File: src/rtl/obstacle_alert_ctrl_if.sv
// obstacle_alert_ctrl_if
//   Groups the sensor/buzzer-side signals of obstacle_alert_ctrl.
//   sensor_in  : raw asynchronous sensor lines, 1 = obstacle
//   mute       : synchronous buzzer mute
//   level      : channel i alert level on bits [2i+1:2i]
//   buzz_pulse : per-channel buzzer drive
//   any_alert  : OR of all debounced detect states
//   master modport drives sensor_in/mute; slave modport (the controller) drives the outputs.
interface obstacle_alert_ctrl_if #(
  parameter int unsigned N_CH = 2
);
  logic [N_CH-1:0]   sensor_in;
  logic              mute;
  logic [2*N_CH-1:0] level;
  logic [N_CH-1:0]   buzz_pulse;
  logic              any_alert;

  modport master (
    output sensor_in, mute,
    input  level, buzz_pulse, any_alert
  );

  modport slave (
    input  sensor_in, mute,
    output level, buzz_pulse, any_alert
  );
endinterface

File: src/rtl/obstacle_alert_ctrl.sv
// obstacle_alert_ctrl
//   N-channel obstacle alert controller. Each sensor line is synchronised
//   (two flops), debounced, and drives a 2-bit alert level that escalates
//   every ESC_CYCLES cycles of continuous detection up to 3.
//   Ports:
//     clk   : single clock, rising edge
//     rst_n : asynchronous active-low reset
//     bus   : obstacle_alert_ctrl_if.slave (sensor_in, mute, level,
//             buzz_pulse, any_alert)
//   Optional feature macro: OBST_PATTERN_EN
//     defined   : shared prescaler + 3-bit phase turn each level into a
//                 buzzer pattern (off / 1-of-8 / 50 % / continuous)
//     undefined : buzz_pulse = registered (level != 0) & !mute
module obstacle_alert_ctrl #(
  parameter int unsigned N_CH       = 2,
  parameter int unsigned DEB_CYCLES = 4,
  parameter int unsigned ESC_CYCLES = 1000,
  parameter int unsigned TICK_DIV   = 256
) (
  input  logic                 clk,
  input  logic                 rst_n,
  obstacle_alert_ctrl_if.slave bus
);

  if (N_CH < 1 || N_CH > 4 || DEB_CYCLES < 2 || ESC_CYCLES < 2 || TICK_DIV < 2) begin : g_bad_param
    $error("obstacle_alert_ctrl: parameter out of range");
  end

  localparam int unsigned DCW = $clog2(DEB_CYCLES);
  localparam int unsigned ECW = $clog2(ESC_CYCLES);

  localparam logic [DCW-1:0] DCNT_LAST = DCW'(DEB_CYCLES - 1);
  localparam logic [ECW-1:0] ECNT_LAST = ECW'(ESC_CYCLES - 1);

  typedef enum logic [1:0] {
    LVL_0 = 2'd0,
    LVL_1 = 2'd1,
    LVL_2 = 2'd2,
    LVL_3 = 2'd3
  } level_e;

  logic [N_CH-1:0] sync1_q, sync1_d;
  logic [N_CH-1:0] sync2_q, sync2_d;
  logic [N_CH-1:0] deb_q,   deb_d;
  logic [DCW-1:0]  dcnt_q [N_CH];
  logic [DCW-1:0]  dcnt_d [N_CH];
  logic [ECW-1:0]  ecnt_q [N_CH];
  logic [ECW-1:0]  ecnt_d [N_CH];
  level_e          lvl_q  [N_CH];
  level_e          lvl_d  [N_CH];
  logic [N_CH-1:0] buzz_q,  buzz_d;
  logic            any_alert_q, any_alert_d;

  // Synchroniser, debounce and level escalation
  always_comb begin
    sync1_d = bus.sensor_in;
    sync2_d = sync1_q;
    deb_d   = deb_q;
    for (int unsigned i = 0; i < N_CH; i++) begin
      dcnt_d[i] = dcnt_q[i];
      ecnt_d[i] = ecnt_q[i];
      lvl_d[i]  = lvl_q[i];

      // Any sample agreeing with deb restarts the count, so only an
      // unbroken run of DEB_CYCLES differing samples flips deb.
      if (sync2_q[i] != deb_q[i]) begin
        if (dcnt_q[i] == DCNT_LAST) begin
          deb_d[i]  = sync2_q[i];
          dcnt_d[i] = '0;
        end else begin
          dcnt_d[i] = dcnt_q[i] + DCW'(1);
        end
      end else begin
        dcnt_d[i] = '0;
      end

      if (!deb_q[i]) begin
        lvl_d[i]  = LVL_0;
        ecnt_d[i] = '0;
      end else begin
        unique case (lvl_q[i])
          LVL_0: begin
            lvl_d[i]  = LVL_1;
            ecnt_d[i] = '0;
          end
          LVL_1, LVL_2: begin
            if (ecnt_q[i] == ECNT_LAST) begin
              lvl_d[i]  = (lvl_q[i] == LVL_1) ? LVL_2 : LVL_3;
              ecnt_d[i] = '0;
            end else begin
              ecnt_d[i] = ecnt_q[i] + ECW'(1);
            end
          end
          LVL_3: begin
            ecnt_d[i] = '0;
          end
          default: begin
            lvl_d[i]  = LVL_0;
            ecnt_d[i] = '0;
          end
        endcase
      end
    end
    any_alert_d = |deb_q;
  end

`ifdef OBST_PATTERN_EN
  localparam int unsigned PCW = $clog2(TICK_DIV);
  localparam logic [PCW-1:0] PCNT_LAST = PCW'(TICK_DIV - 1);

  logic [PCW-1:0] pcnt_q, pcnt_d;
  logic [2:0]     phase_q, phase_d;
  logic           tick;

  always_comb begin
    tick    = (pcnt_q == PCNT_LAST);
    pcnt_d  = tick ? '0 : pcnt_q + PCW'(1);
    phase_d = tick ? phase_q + 3'd1 : phase_q;
    buzz_d  = '0;
    for (int unsigned i = 0; i < N_CH; i++) begin
      unique case (lvl_q[i])
        LVL_0:   buzz_d[i] = 1'b0;
        LVL_1:   buzz_d[i] = (phase_q == 3'd0);
        LVL_2:   buzz_d[i] = phase_q[0];
        LVL_3:   buzz_d[i] = 1'b1;
        default: buzz_d[i] = 1'b0;
      endcase
    end
    if (bus.mute) begin
      buzz_d = '0;
    end
  end

  always_ff @(posedge clk or negedge rst_n) begin
    if (!rst_n) begin
      pcnt_q  <= '0;
      phase_q <= '0;
    end else begin
      pcnt_q  <= pcnt_d;
      phase_q <= phase_d;
    end
  end
`else
  always_comb begin
    buzz_d = '0;
    for (int unsigned i = 0; i < N_CH; i++) begin
      buzz_d[i] = (lvl_q[i] != LVL_0) && !bus.mute;
    end
  end
`endif

  always_ff @(posedge clk or negedge rst_n) begin
    if (!rst_n) begin
      sync1_q     <= '0;
      sync2_q     <= '0;
      deb_q       <= '0;
      buzz_q      <= '0;
      any_alert_q <= 1'b0;
      for (int unsigned i = 0; i < N_CH; i++) begin
        dcnt_q[i] <= '0;
        ecnt_q[i] <= '0;
        lvl_q[i]  <= LVL_0;
      end
    end else begin
      sync1_q     <= sync1_d;
      sync2_q     <= sync2_d;
      deb_q       <= deb_d;
      buzz_q      <= buzz_d;
      any_alert_q <= any_alert_d;
      for (int unsigned i = 0; i < N_CH; i++) begin
        dcnt_q[i] <= dcnt_d[i];
        ecnt_q[i] <= ecnt_d[i];
        lvl_q[i]  <= lvl_d[i];
      end
    end
  end

  always_comb begin
    bus.level = '0;
    for (int unsigned i = 0; i < N_CH; i++) begin
      bus.level[2*i +: 2] = lvl_q[i];
    end
    bus.buzz_pulse = buzz_q;
    bus.any_alert  = any_alert_q;
  end

endmodule
File: src/flat_wrapper.sv
// flat-port wrapper written by rule: the top's interface ports become plain ports
module obstacle_alert_ctrl_flat 
#(
  parameter int unsigned N_CH       = 2,
  parameter int unsigned DEB_CYCLES = 4,
  parameter int unsigned ESC_CYCLES = 1000,
  parameter int unsigned TICK_DIV   = 256
)
  (clk, rst_n, bus_sensor_in, bus_mute, bus_level, bus_buzz_pulse, bus_any_alert);
  obstacle_alert_ctrl_if #(.N_CH(N_CH)) bus_i ();
  input  logic clk;
  input  logic rst_n;
  input wire logic [$bits(bus_i.sensor_in)-1:0] bus_sensor_in;
  input wire logic [$bits(bus_i.mute)-1:0] bus_mute;
  output wire logic [$bits(bus_i.level)-1:0] bus_level;
  output wire logic [$bits(bus_i.buzz_pulse)-1:0] bus_buzz_pulse;
  output wire logic [$bits(bus_i.any_alert)-1:0] bus_any_alert;
  assign bus_i.sensor_in = bus_sensor_in;
  assign bus_i.mute = bus_mute;
  assign bus_level = bus_i.level;
  assign bus_buzz_pulse = bus_i.buzz_pulse;
  assign bus_any_alert = bus_i.any_alert;
  obstacle_alert_ctrl #(.N_CH(N_CH), .DEB_CYCLES(DEB_CYCLES), .ESC_CYCLES(ESC_CYCLES), .TICK_DIV(TICK_DIV)) u_core (.clk(clk), .rst_n(rst_n), .bus(bus_i));
endmodule
File: config.mk
export PLATFORM = asap7
export DESIGN_NAME = obstacle_alert_ctrl_flat
export DESIGN_NICKNAME = d
export VERILOG_FILES = /design/src/rtl/obstacle_alert_ctrl_if.sv /design/src/rtl/obstacle_alert_ctrl.sv /design/src/flat_wrapper.sv
export SDC_FILE = /design/constraint.sdc
export NUM_CORES = 1
export LEC_CHECK = 0
export BUFFER_PORTS_ARGS = -buffer_cell BUFx2_ASAP7_75t_R
export CORE_MARGIN = 1.2
export CORE_UTILIZATION = 50
export CORNER = BC
export CTS_CLUSTER_DIAMETER = 10
export CTS_CLUSTER_SIZE = 30
export DETAILED_ROUTE_END_ITERATION = 8
export PLACE_DENSITY = 0.73
export REMOVE_ABC_BUFFERS = 1
export SLEW_MARGIN = 10
export SYNTH_ARGS = -nofsm -noshare
export SYNTH_HDL_FRONTEND = slang
export SYNTH_SLANG_ARGS = --single-unit
File: constraint.sdc
# times in ps, capacitances in fF
create_clock -name clk -period 370 [get_ports clk]
set_input_delay 55.5 -clock clk [delete_from_list [all_inputs] [get_ports clk]]
set_output_delay 55.5 -clock clk [all_outputs]
set_load 2 [all_outputs]
# ---- After elaboration in Yosys (flattened, before gate mapping)
# Cells that the tools add are included.
dict set report classes {
  n_addsub 4
  n_eq_ne 16
  n_mux 18
  n_reduce_logical 16
}
# operator count
set op_table {}
lappend op_table {{$mux 10} 4}
lappend op_table {{$pmux 10 s2} 2}
lappend op_table {{$add 10x1->10 const B} 2}
lappend op_table {{$eq 10x10->1 const B} 2}
lappend op_table {{$mux 2} 8}
lappend op_table {{$eq 2x2->1 const B} 6}
lappend op_table {{$ne 3x3->1 const B} 4}
lappend op_table {{$reduce_or 2->1} 5}
lappend op_table {{$pmux 2 s2} 2}
lappend op_table {{$reduce_and 2->1} 4}
lappend op_table {{$add 2x1->2 const B} 2}
lappend op_table {{$eq 2x1->1 const B} 2}
lappend op_table {{$logic_not 2->1} 2}
lappend op_table {{$reduce_bool 2->1} 2}
lappend op_table {{$logic_and 1x1->1} 2}
lappend op_table {{$mux 1} 2}
lappend op_table {{$ne 1x1->1} 2}
lappend op_table {{$logic_not 1->1} 1}
dict set report word_totals {
  reg_bits 37
  inputBits 5
  out_inout_bits 7
  wordCells 66
}

# ---- Depth between registers and ports, before layout
# Gate-level depths: netlist of the first run.
dict set report depth {
  ltp_word 5
  mapped_depth 5
  depth_no_buf 4
}

# ---- Least setup slack after synthesis of the first run
# No wires, ideal clock.
dict set report synth_timing {
  path_type {reg-to-reg}
  start {reg u_core.ecnt_q[0] in the netlist's numbering}
  end {reg u_core.ecnt_q[8] in the netlist's numbering}
  setup_ps 5.9
  arrival_ps 184.2
  t_required_ps 364.1
  slack_ps 179.8
  path_stages_with_launch 6
  n_path_buf 1
  synth_period_minus_slack_ps 190.2
  cell_sequence {DFFASRHQNx1 OR3x2 OR4x2 OA211x2 BUFx6f OA211x2}
}
# item line
set synth_lines {}
lappend synth_lines {{from (decl)} obstacle_alert_ctrl.sv:47} ;# logic [ECW-1:0] ecnt_q [N_CH];
lappend synth_lines {{from (signal, indexed assignment)} obstacle_alert_ctrl.sv:172} ;# ecnt_q[i] <= ecnt_d[i];

==> impl_metrics.toml, run 1 <==
[synthesis]
avgSynthCellArea_um2 = 0.166
yosys_warnings = 1
syn_area_um2 = 24.4
yosysUniqueCellTypes = 23
synthCells = 147
synth.largest_area_cell = "DFFASRHQNx1"
synth.area.top_cells = "DFFASRHQNx1, XOR2x2, AND3x1"
ys_ff_latch = 37
synth_ff_type = "DFFASRHQNx1"
ys_seq_area_frac = 0.575
synth_top_cell_area_share = 0.575
async_reset_ff_frac = 1.00

[global_route]
grt_overflow_total = 0
grtUsagem3 = 0.104
grt_busiest_layer = "M2"
globalRoutem4Util = 0.0219
grt_pass1_vias = 1389
grt_max_degree = 38
grt_first_pass_wirelength_um = 601
grt_use_m2 = 0.112
track_usage = 0.0525

[final_layout]
drive_above_1_share = 0.250
num-fill-cells = 249
area_delta_synth_final_pct = 16.7
num_antenna_cells = 0
fin_nets = 202
fin_util = 0.610

[pwr]
power.leakage_nw = 12.0
powerDensity_nw_per_um2 = 13600
ir_worst_vdd_uv = 2280

[clock_tree]
ctsResizeCount = 0
clk_latency_ps = 37
cts_tree = "built"
cts_hold_buf = 0
clkTransAtPathRegs_ps = 22
h-tree-depth = 2
cts-root-buf = "BUFx2"
clockBufferDepth = 2
cts_setup_buffers = 0
cts.sinks = 37
cts-buffers-inserted = 5

[route]
drt_iter0_markers = 50
via_per_inst = 5.80
vias = 1427
drtAntennaViolNets = 0
drc = 0
wl_per_cell_um = 1.35
drtPass1Iterations = 4
drt_wl_total_um = 333

[floorplanning]
initial_core_util = 0.523
core-area_um2 = 46.7
io_pins = 12
row_count = 25
die_h_um = 9.38
die-area_um2 = 88.0
die_w_um = 9.38

[sta]
fin_crit_sh = 0.536
fin_tns_setup_ps = 0
rsz0062_at_grt = "false"
skew_ps = 3.07
hold_viol = 0
tightest_slew_ps = 116
slew_violations = 0
layout_min_cycle_time_ps = 198
max_clock_freq_ghz = 5.04
setup_viol = 0
relSlewSlack = 0.639
fin_ws_ps = 172

[placed_design]
gp_congestion = 0.521
port_buffers = 11
dpl.hpwl_um = 250
dp_slack_ps = 174

[flow_run]
cap_violations = 0

[worst_setup_path]
worstPathArrival_ps = 232
crit_top_cell = "OA211x2"
startpoint_type = "flop"
cp_max_fo = 10
max_stage_delay_ps = 56
worstSetupEndpointType = "flop"
path_class = "reg2reg"
crit_chain = "OR3x2 -> OR4x2 -> OA211x2 -> OA211x2"
critPathSlowestCell = "DFFASRHQNx1"
required_ps = 404

[worst_hold_path]
hp-class = "in2reg"

[status]
status = "finished, final reports clean"
[power breakdown]
group	leakage [nW]	internal (mW)	switching, mW
clock network	0.446	0.0365	0.0444
registers	3.98	0.147	0.0341
logic	7.61	0.0708	0.0541
total	12.0	0.254	0.133
[metal layers]
metal | routed length (µm) | vias to the layer above | part of all wire
M2 | 120 | 803 | 0.36
M5 | 12 | 0 | 0.036
M3 | 171 | 68 | 0.51
M4 | 28 | 11 | 0.084
M1 | - | 545 | -
M6 | 0 | 0 | 0
M7 | 0 | - | 0
[Yosys cell counts, types with 2 or more instances]
master and n:
DFFASRHQNx1 37, INVx1 16, AND3x1 15, NAND2x1 13
XOR2x2 9, AND2x2 8, NOR2x1 6, OR3x1 6
AOI21x1 5, OA211x2 5, OAI21x1 5, OR4x1 4
BUFx2 3, OR2x2 3, OR5x1 3, OR4x2 2
[cell families (layout without fill, tap and decap cells)]
kind of cell | count (synthesis) | count (layout) | synth area share
other | 1 | 37 | 0.00179
buffers and inverters | 20 | 33 | 0.0437
XOR/XNOR | 9 | 9 | 0.0592
flip-flops | 37 | 37 | 0.575
AND/OR/NAND/NOR | 64 | 64 | 0.244
AO/OA/AOI/OAI | 16 | 16 | 0.0760
[cells in the final DEF, fill, tap and decap left out]
cell,netlist,final
OR4x2,2,2
AOI21x1,5,5
OR3x4,1,1
INVx1,16,16
BUFx2,3,16
XOR2x2,9,9
NAND2x1,13,13
OR2x4,1,1
AND2x4,1,1
OR2x2,3,3
OR5x1,3,3
OA21x2,1,1
OA211x2,5,5
OR3x2,1,1
OR3x1,6,6
TIEHIx1,1,37
AND3x1,15,15
AND2x2,8,8
NOR2x1,6,6
DFFASRHQNx1,37,37
OAI21x1,5,5
OR4x1,4,4
BUFx12,0,1
[worst paths after layout]
kind / from / endpoint / slack, ps / cells past startpoint
min in group asynchronous: rst_n / u_core.dcnt_q[3] / 35 / 1
worst min-delay path: bus_sensor_in[1] / u_core.sync1_q[1] / 15 / 1
worst min register to register: u_core.sync1_q[0] / u_core.sync2_q[0] / 29 / 1
max in group asynchronous: rst_n / u_core.ecnt_q[16] / 310 / 1
worst max register to register: u_core.ecnt_q[0] / u_core.ecnt_q[8] / 172 / 4
worst max-delay path: u_core.ecnt_q[0] / u_core.ecnt_q[8] / 172 / 4
[state kept, by name, indices dropped and copies added (netlist names)]
signal                 cells
u_core.dcnt_q              4
u_core.ecnt_q             20
u_core.bus.any_alert       1
u_core.bus.buzz_pulse      2
u_core.sync1_q             2
u_core.deb_q               2
u_core.bus.level           4
u_core.sync2_q             2
[final cells by class]
type,instances,area [µm²],share of cell area
repair buffers,11,0.802,0.0282
flip-flops and latches,37,14.0,0.493
clock buffers,6,0.598,0.0210
multi-input cells,89,9.24,0.325
tie cells,37,1.62,0.0569
inverters,16,0.700,0.0246
well taps,50,1.46,0.0513
[per-stage QoR]
stage | instance area (µm²) | instances | power (mW) | hold slack (ps)
3_5_place_dp | 27.8 | 240 | 0.310 | 31.3
3_3_place_gp | 27.8 | 240 | 0.306 | 30.9
4_1_cts | 28.4 | 246 | 0.390 | 13.9
6_report | 28.4 | 246 | 0.387 | 14.6
2_1_floorplan | 25.6 | 179 | 0.286 | 30.8
5_1_grt | 28.4 | 246 | 0.402 | 12.0
[worst max-delay path, delay by kind of cell (launching register included)]
family	cells	cell delay (ps)
and+or+nand+nor	2	70
AOI/OAI and AO/OA	2	68
DFF	1	56
No activity file was read; power rests on OpenSTA's default activity.
==> run 2, diff against run 1 <==
==> constraint.sdc (replaced) <==
# times in ps, capacitances in fF
create_clock -name clk -period 200 [get_ports clk]
set_input_delay 30 -clock clk [delete_from_list [all_inputs] [get_ports clk]]
set_output_delay 30 -clock clk [all_outputs]
set_load 2 [all_outputs]
==> run 2 against run 1 <==
Core utilization grew 2.5 points; cell area grew 4.0%; register-to-register slack lost 160 ps; global-route usage grew 0.51 points; clock skew grew 0.71 ps; sequential power grew 78%; sequential cell count is the same; setup slack lost 160 ps; clock power grew 92%; die area is the same; combinational power grew 110%; critical path type unchanged; critical endpoint unchanged; largest cell class unchanged.
==> impl_metrics.toml, run 2 (same netlist as run 1, synthesis figures left out) <==
[route]
wl_m4_um = 27
drtPass1Iterations = 2
drt_wl_total_um = 363
dr_wl_m3_um = 200
via_per_inst = 5.80
drtAntennaViolNets = 0
vias = 1515
wl_per_cell_um = 1.39
drt_iter0_markers = 16
drc = 0
wl_m2_um = 124

[placed_design]
dpl.hpwl_um = 273
port_buffers = 11
gp_congestion = 0.511
dp_slack_ps = 12.0
dpl_cell_area_um2 = 28.5
place_inst = 248

[clock_tree]
cts_setup_buffers = 0
cts_tree = "built"
clk_latency_ps = 38
h-tree-depth = 2
ctsResizeCount = 0
cts-buffers-inserted = 5
cts-root-buf = "BUFx2"
cts.sinks = 37
clockBufferDepth = 2
clkTransAtPathRegs_ps = 24

[worst_setup_path]
r2r-start = "u_core.ecnt_q[2]"
path_class = "reg2reg"
crit_cells = 4
r2r_slack_ps = 9
startpoint_type = "flop"
crit_chain = "OR3x2 -> OR4x2 -> OA211x2 -> OA211x2"
worst_r2r_path_depth = 4
path_delay_family = "simple AND/OR/NAND/NOR gates"
critPathBufInv = 0
reg2reg_to = "u_core.ecnt_q[8]"
crit_top_cell = "OA211x2"
max_stage_delay_ps = 51
critPathSlowestCell = "DFFASRHQNx1"
required_ps = 234
worstPathArrival_ps = 226
cp_max_fo = 10
worstSetupEndpointType = "flop"

[final_layout]
largest_register_ffs = 20
final_cell_area_um2 = 29.6
top_register = "u_core.ecnt_q"
num-fill-cells = 238
multi_input_area_um2 = 9.24
num_antenna_cells = 0
drive_above_1_share = 0.303
final_cell_mix = "DFFASRHQNx1, TIEHIx1, BUFx2"
fin_nets = 215
area_delta_synth_final_pct = 21.4
fin_util = 0.634
fin_cells = 261
regArea_um2 = 14.0

[status]
status = "finished, final reports clean"

[sta]
slew_violations = 0
fin_ws_ps = 8.78
skew_ps = 3.78
setup_viol = 0
whs_ps = 6.21
fin_tns_setup_ps = 0
fin_crit_sh = 0.956
max_clock_freq_ghz = 5.23
rsz0062_at_grt = "false"
layout_min_cycle_time_ps = 191
tightest_slew_ps = 120
hold_viol = 0
relSlewSlack = 0.624

[floorplanning]
die_h_um = 9.38
io_pins = 12
row_count = 25
die_w_um = 9.38
die-area_um2 = 88.0
initial_core_util = 0.523
core-area_um2 = 46.7

[pwr]
total_power_mw = 0.741
ir_worst_vdd_uv = 5770
p_comb_frac = 0.357
clkPwrFrac = 0.209
p_sw_frac = 0.348
switching_power_mw = 0.258
p_int_mw = 0.483
powerDensity_nw_per_um2 = 25000
pwr-share-seq = 0.434
power.leakage_nw = 13.3

[global_route]
grt_first_pass_wirelength_um = 657
track_usage = 0.0576
grt_overflow_total = 0
grt_max_degree = 38
grt_pass1_vias = 1523

[worst_hold_path]
hp-class = "in2async"

[flow_run]
cap_violations = 0
[run 2: worst max path at each step]
stage                           from                to  slack (ps)
finish              u_core.ecnt_q[2]  u_core.ecnt_q[8]           9
global route        u_core.ecnt_q[2]  u_core.ecnt_q[8]           4
CTS                 u_core.ecnt_q[2]  u_core.ecnt_q[8]           9
detailed placement  u_core.ecnt_q[2]  u_core.ecnt_q[8]          12
global placement    u_core.ecnt_q[2]  u_core.ecnt_q[8]          14
floorplan           u_core.ecnt_q[0]  u_core.ecnt_q[8]          13
[run 2: worst reg2reg max path: stages (launching register included)]
cell         delay, ps
DFFASRHQNx1         51
OR3x2               32
OR4x2               38
OA211x2             35
OA211x2             33
[run 2: layout make-up]
type                            instances  area share
Clock inverter                          1     0.00246
Timing Repair Buffer                   24      0.0631
Inverter                               16      0.0236
Multi-Input combinational cell         89       0.312
Sequential cell                        37       0.474
Tie cell                               37      0.0547
Clock buffer                            7      0.0207
Tap cell                               50      0.0493
[run 2: power by group through the flow]
stage	Sequential, mW	Combinational, mW	Clock [mW]
after detailed placement	0.329	0.261	0
after global placement	0.327	0.258	0
final	0.322	0.265	0.155
after floorplan	0.334	0.194	0
after global routing	0.326	0.279	0.165
after CTS	0.322	0.265	0.157
[run 2: routing by layer]
metal,track usage,vias up,share of wire
M7,0,-,0
M5,0.0194,0,0.028
M2,0.111,866,0.34
M6,0,0,0
M3,0.126,66,0.55
M1,-,573,-
M4,0.0224,10,0.074
[run 2: timing repair]
action / 4_1_cts / 5_1_grt
endpoints found under the setup margin: 0 / 0
hold endpoints to repair: 4 / 0
hold buffers: 5 / 0
==> run 3, diff against run 2 <==
--- a/config.mk
+++ b/config.mk
@@ -5,6 +5,7 @@
 export SDC_FILE = /design/constraint.sdc
 export NUM_CORES = 1
 export LEC_CHECK = 0
+export ABC_AREA = 1
 export BUFFER_PORTS_ARGS = -buffer_cell BUFx2_ASAP7_75t_R
 export CORE_MARGIN = 1.2
 export CORE_UTILIZATION = 50
@@ -12,7 +13,7 @@
 export CTS_CLUSTER_DIAMETER = 10
 export CTS_CLUSTER_SIZE = 30
 export DETAILED_ROUTE_END_ITERATION = 8
-export PLACE_DENSITY = 0.73
+export PLACE_DENSITY = 0.72
 export REMOVE_ABC_BUFFERS = 1
 export SLEW_MARGIN = 10
 export SYNTH_ARGS = -nofsm -noshare
==> run 3 against run 2 <==
Clock power is 5% lower; sequential cell count stayed put; final cell count is 13% higher; sequential power is 11% lower; clock skew is 0.58 ps lower; highest routed layer unchanged; largest cell class unchanged.
==> impl_metrics.toml, run 3 <==
[status]
status = "finished, final reports clean"

[final_layout]
final_cell_mix = "DFFASRHQNx1, TIEHIx1, INVx1"
top_register = "u_core.ecnt_q"
largest_register_ffs = 20
fin_util = 0.610
area_delta_synth_final_pct = 18.0
drive_above_1_share = 0.266
final_cell_area_um2 = 33.1
num_antenna_cells = 0
fin_nets = 246
fin_cells = 295

[placed_design]
gp_congestion = 0.536
dpl.hpwl_um = 284
dpl_cell_area_um2 = 32.1
port_buffers = 11
place_inst = 283

[route]
drtAntennaViolNets = 0
drt_iter0_markers = 22
wl_per_cell_um = 1.25
drt_wl_total_um = 370
vias = 1603
drtPass1Iterations = 2
drc = 0
via_per_inst = 5.43

[sta]
skew_ps = 3.20
slew_violations = 0
setup_viol = 0
relSlewSlack = 0.617
max_clock_freq_ghz = 5.71
layout_min_cycle_time_ps = 175
rsz0062_at_grt = "false"
hold_viol = 0
tightest_slew_ps = 122
whs_ps = 7.77
fin_tns_setup_ps = 0
fin_crit_sh = 0.876

[clock_tree]
clockBufferDepth = 2
cts.sinks = 37
clk_latency_ps = 37
cts_tree = "built"
clkTransAtPathRegs_ps = 23
ctsResizeCount = 0
cts-buffers-inserted = 5
cts-root-buf = "BUFx2"
h-tree-depth = 2

[synthesis]
synth_top_cell_area_share = 0.499
async_reset_ff_frac = 1.00
yosys_warnings = 1
yosysMostFrequentCell = "DFFASRHQNx1"
synth_ff_type = "DFFASRHQNx1"
synth.area.top_cells = "DFFASRHQNx1, NAND2x1, NOR2x1"
syn_area_um2 = 28.1
yosysUniqueCellTypes = 23
ys_seq_area_frac = 0.499
synth.largest_area_cell = "DFFASRHQNx1"
ys_ff_latch = 37
synth_common_cells = "DFFASRHQNx1, INVx1, NAND2x1, NOR2x1, AOI21x1"
avgSynthCellArea_um2 = 0.156
synthCells = 180

[worst_setup_path]
startpoint_type = "flop"
path_class = "reg2reg"
required_ps = 224
worstPathArrival_ps = 200
worstSetupEndpointType = "flop"
cp_max_fo = 7

[floorplanning]
die_w_um = 9.89
die-area_um2 = 97.9
initial_core_util = 0.517
io_pins = 12
die_h_um = 9.89
row_count = 27
core-area_um2 = 54.3

[pwr]
ir_worst_vdd_uv = 4830
switching_power_mw = 0.249
clkPwrFrac = 0.224
p_sw_frac = 0.379
powerDensity_nw_per_um2 = 19800
pwr-share-seq = 0.435
p_comb_frac = 0.342
p_int_mw = 0.408
power.leakage_nw = 14.1

[global_route]
grt_pass1_vias = 1478
grt_first_pass_wirelength_um = 660
track_usage = 0.0511
grt_overflow_total = 0
grt_max_degree = 38

[worst_hold_path]
hp-class = "in2reg"

[flow_run]
cap_violations = 0
[run 3: cell count changes in the layout (fill, tap and decap cells not counted), sizes merged, moves of 4 or more]
cell	before	now
NOR2	6	28
NAND2	13	24
INV	17	26
AO21	0	7
AOI21	5	12
OR3	8	1
AND3	15	9
NAND3	0	6
OA211	5	0
OR4	6	1
BUF	31	27
XOR2	9	5
[run 3: layout make-up]
class / count / area [µm²]
repair buffers: 20 / 1.57
fillers: 319 / 21.2
well taps: 54 / 1.57
clock buffers: 7 / 0.612
tie cells: 37 / 1.62
inverters: 26 / 1.21
multi-input cells: 114 / 12.5
flip-flops and latches: 37 / 14.0
[run 3: metrics by stage]
stage          setup slack, ps  total power, mW
2_1_floorplan             21.3            0.461
3_3_place_gp              29.1            0.514
3_5_place_dp              28.3            0.516
4_1_cts                   24.2            0.662
5_1_grt                   18.1            0.686
6_report                  24.8            0.657
[run 3: worst max-delay path: stages (launching register included)]
cell         delay [ps]
DFFASRHQNx1          56
NOR2x2               16
NAND2x2               9
NOR2x1               11
INVx1                 8
OAI21x1              21
BUFx6f               22
NOR2x2                9
NOR2x2                7
[run 3: metal layers]
layer,wire [µm],global-route usage,vias up
M5,7,0.0154,0
M1,-,-,640
M7,0,0,-
M2,163,0.118,910
M6,0,0,0
M4,17,0.0185,11
M3,182,0.0985,42
[run 3: power by group through the flow]
stage | sequential (mW) | combinational (mW) | clock [mW]
after detailed placement | 0.293 | 0.224 | 0
after CTS | 0.286 | 0.226 | 0.150
after global placement | 0.292 | 0.222 | 0
after floorplan | 0.297 | 0.163 | 0
final | 0.286 | 0.224 | 0.147
after global routing | 0.289 | 0.239 | 0.158
[run 3: repair_timing]
item | in CTS | in global routing
hold buffers | 4 | 1
endpoints found under the hold margin | 4 | 1
setup buffers | 0 | 0
[run 3: worst paths after layout]
path,startpoint,to,slack (ps),depth (start not counted)
min reg2reg,u_core.sync1_q[0],u_core.sync2_q[0],32,1
max in group asynchronous,rst_n,u_core.ecnt_q[1],163,1
max,u_core.ecnt_q[7],u_core.bus.level[2],25,8
max reg2reg,u_core.ecnt_q[7],u_core.bus.level[2],25,8
min,bus_mute,u_core.bus.buzz_pulse[1],8,3
min in group asynchronous,rst_n,u_core.dcnt_q[2],11,1
[run 3: kinds of logic after synthesis]
kind of cell | count (synthesis) | synth area share
buf+inv | 28 | 0.0535
flops | 37 | 0.499
simple gates | 84 | 0.320
xor+xnor | 5 | 0.0286
compound gates | 25 | 0.0966
other cells | 1 | 0.00156
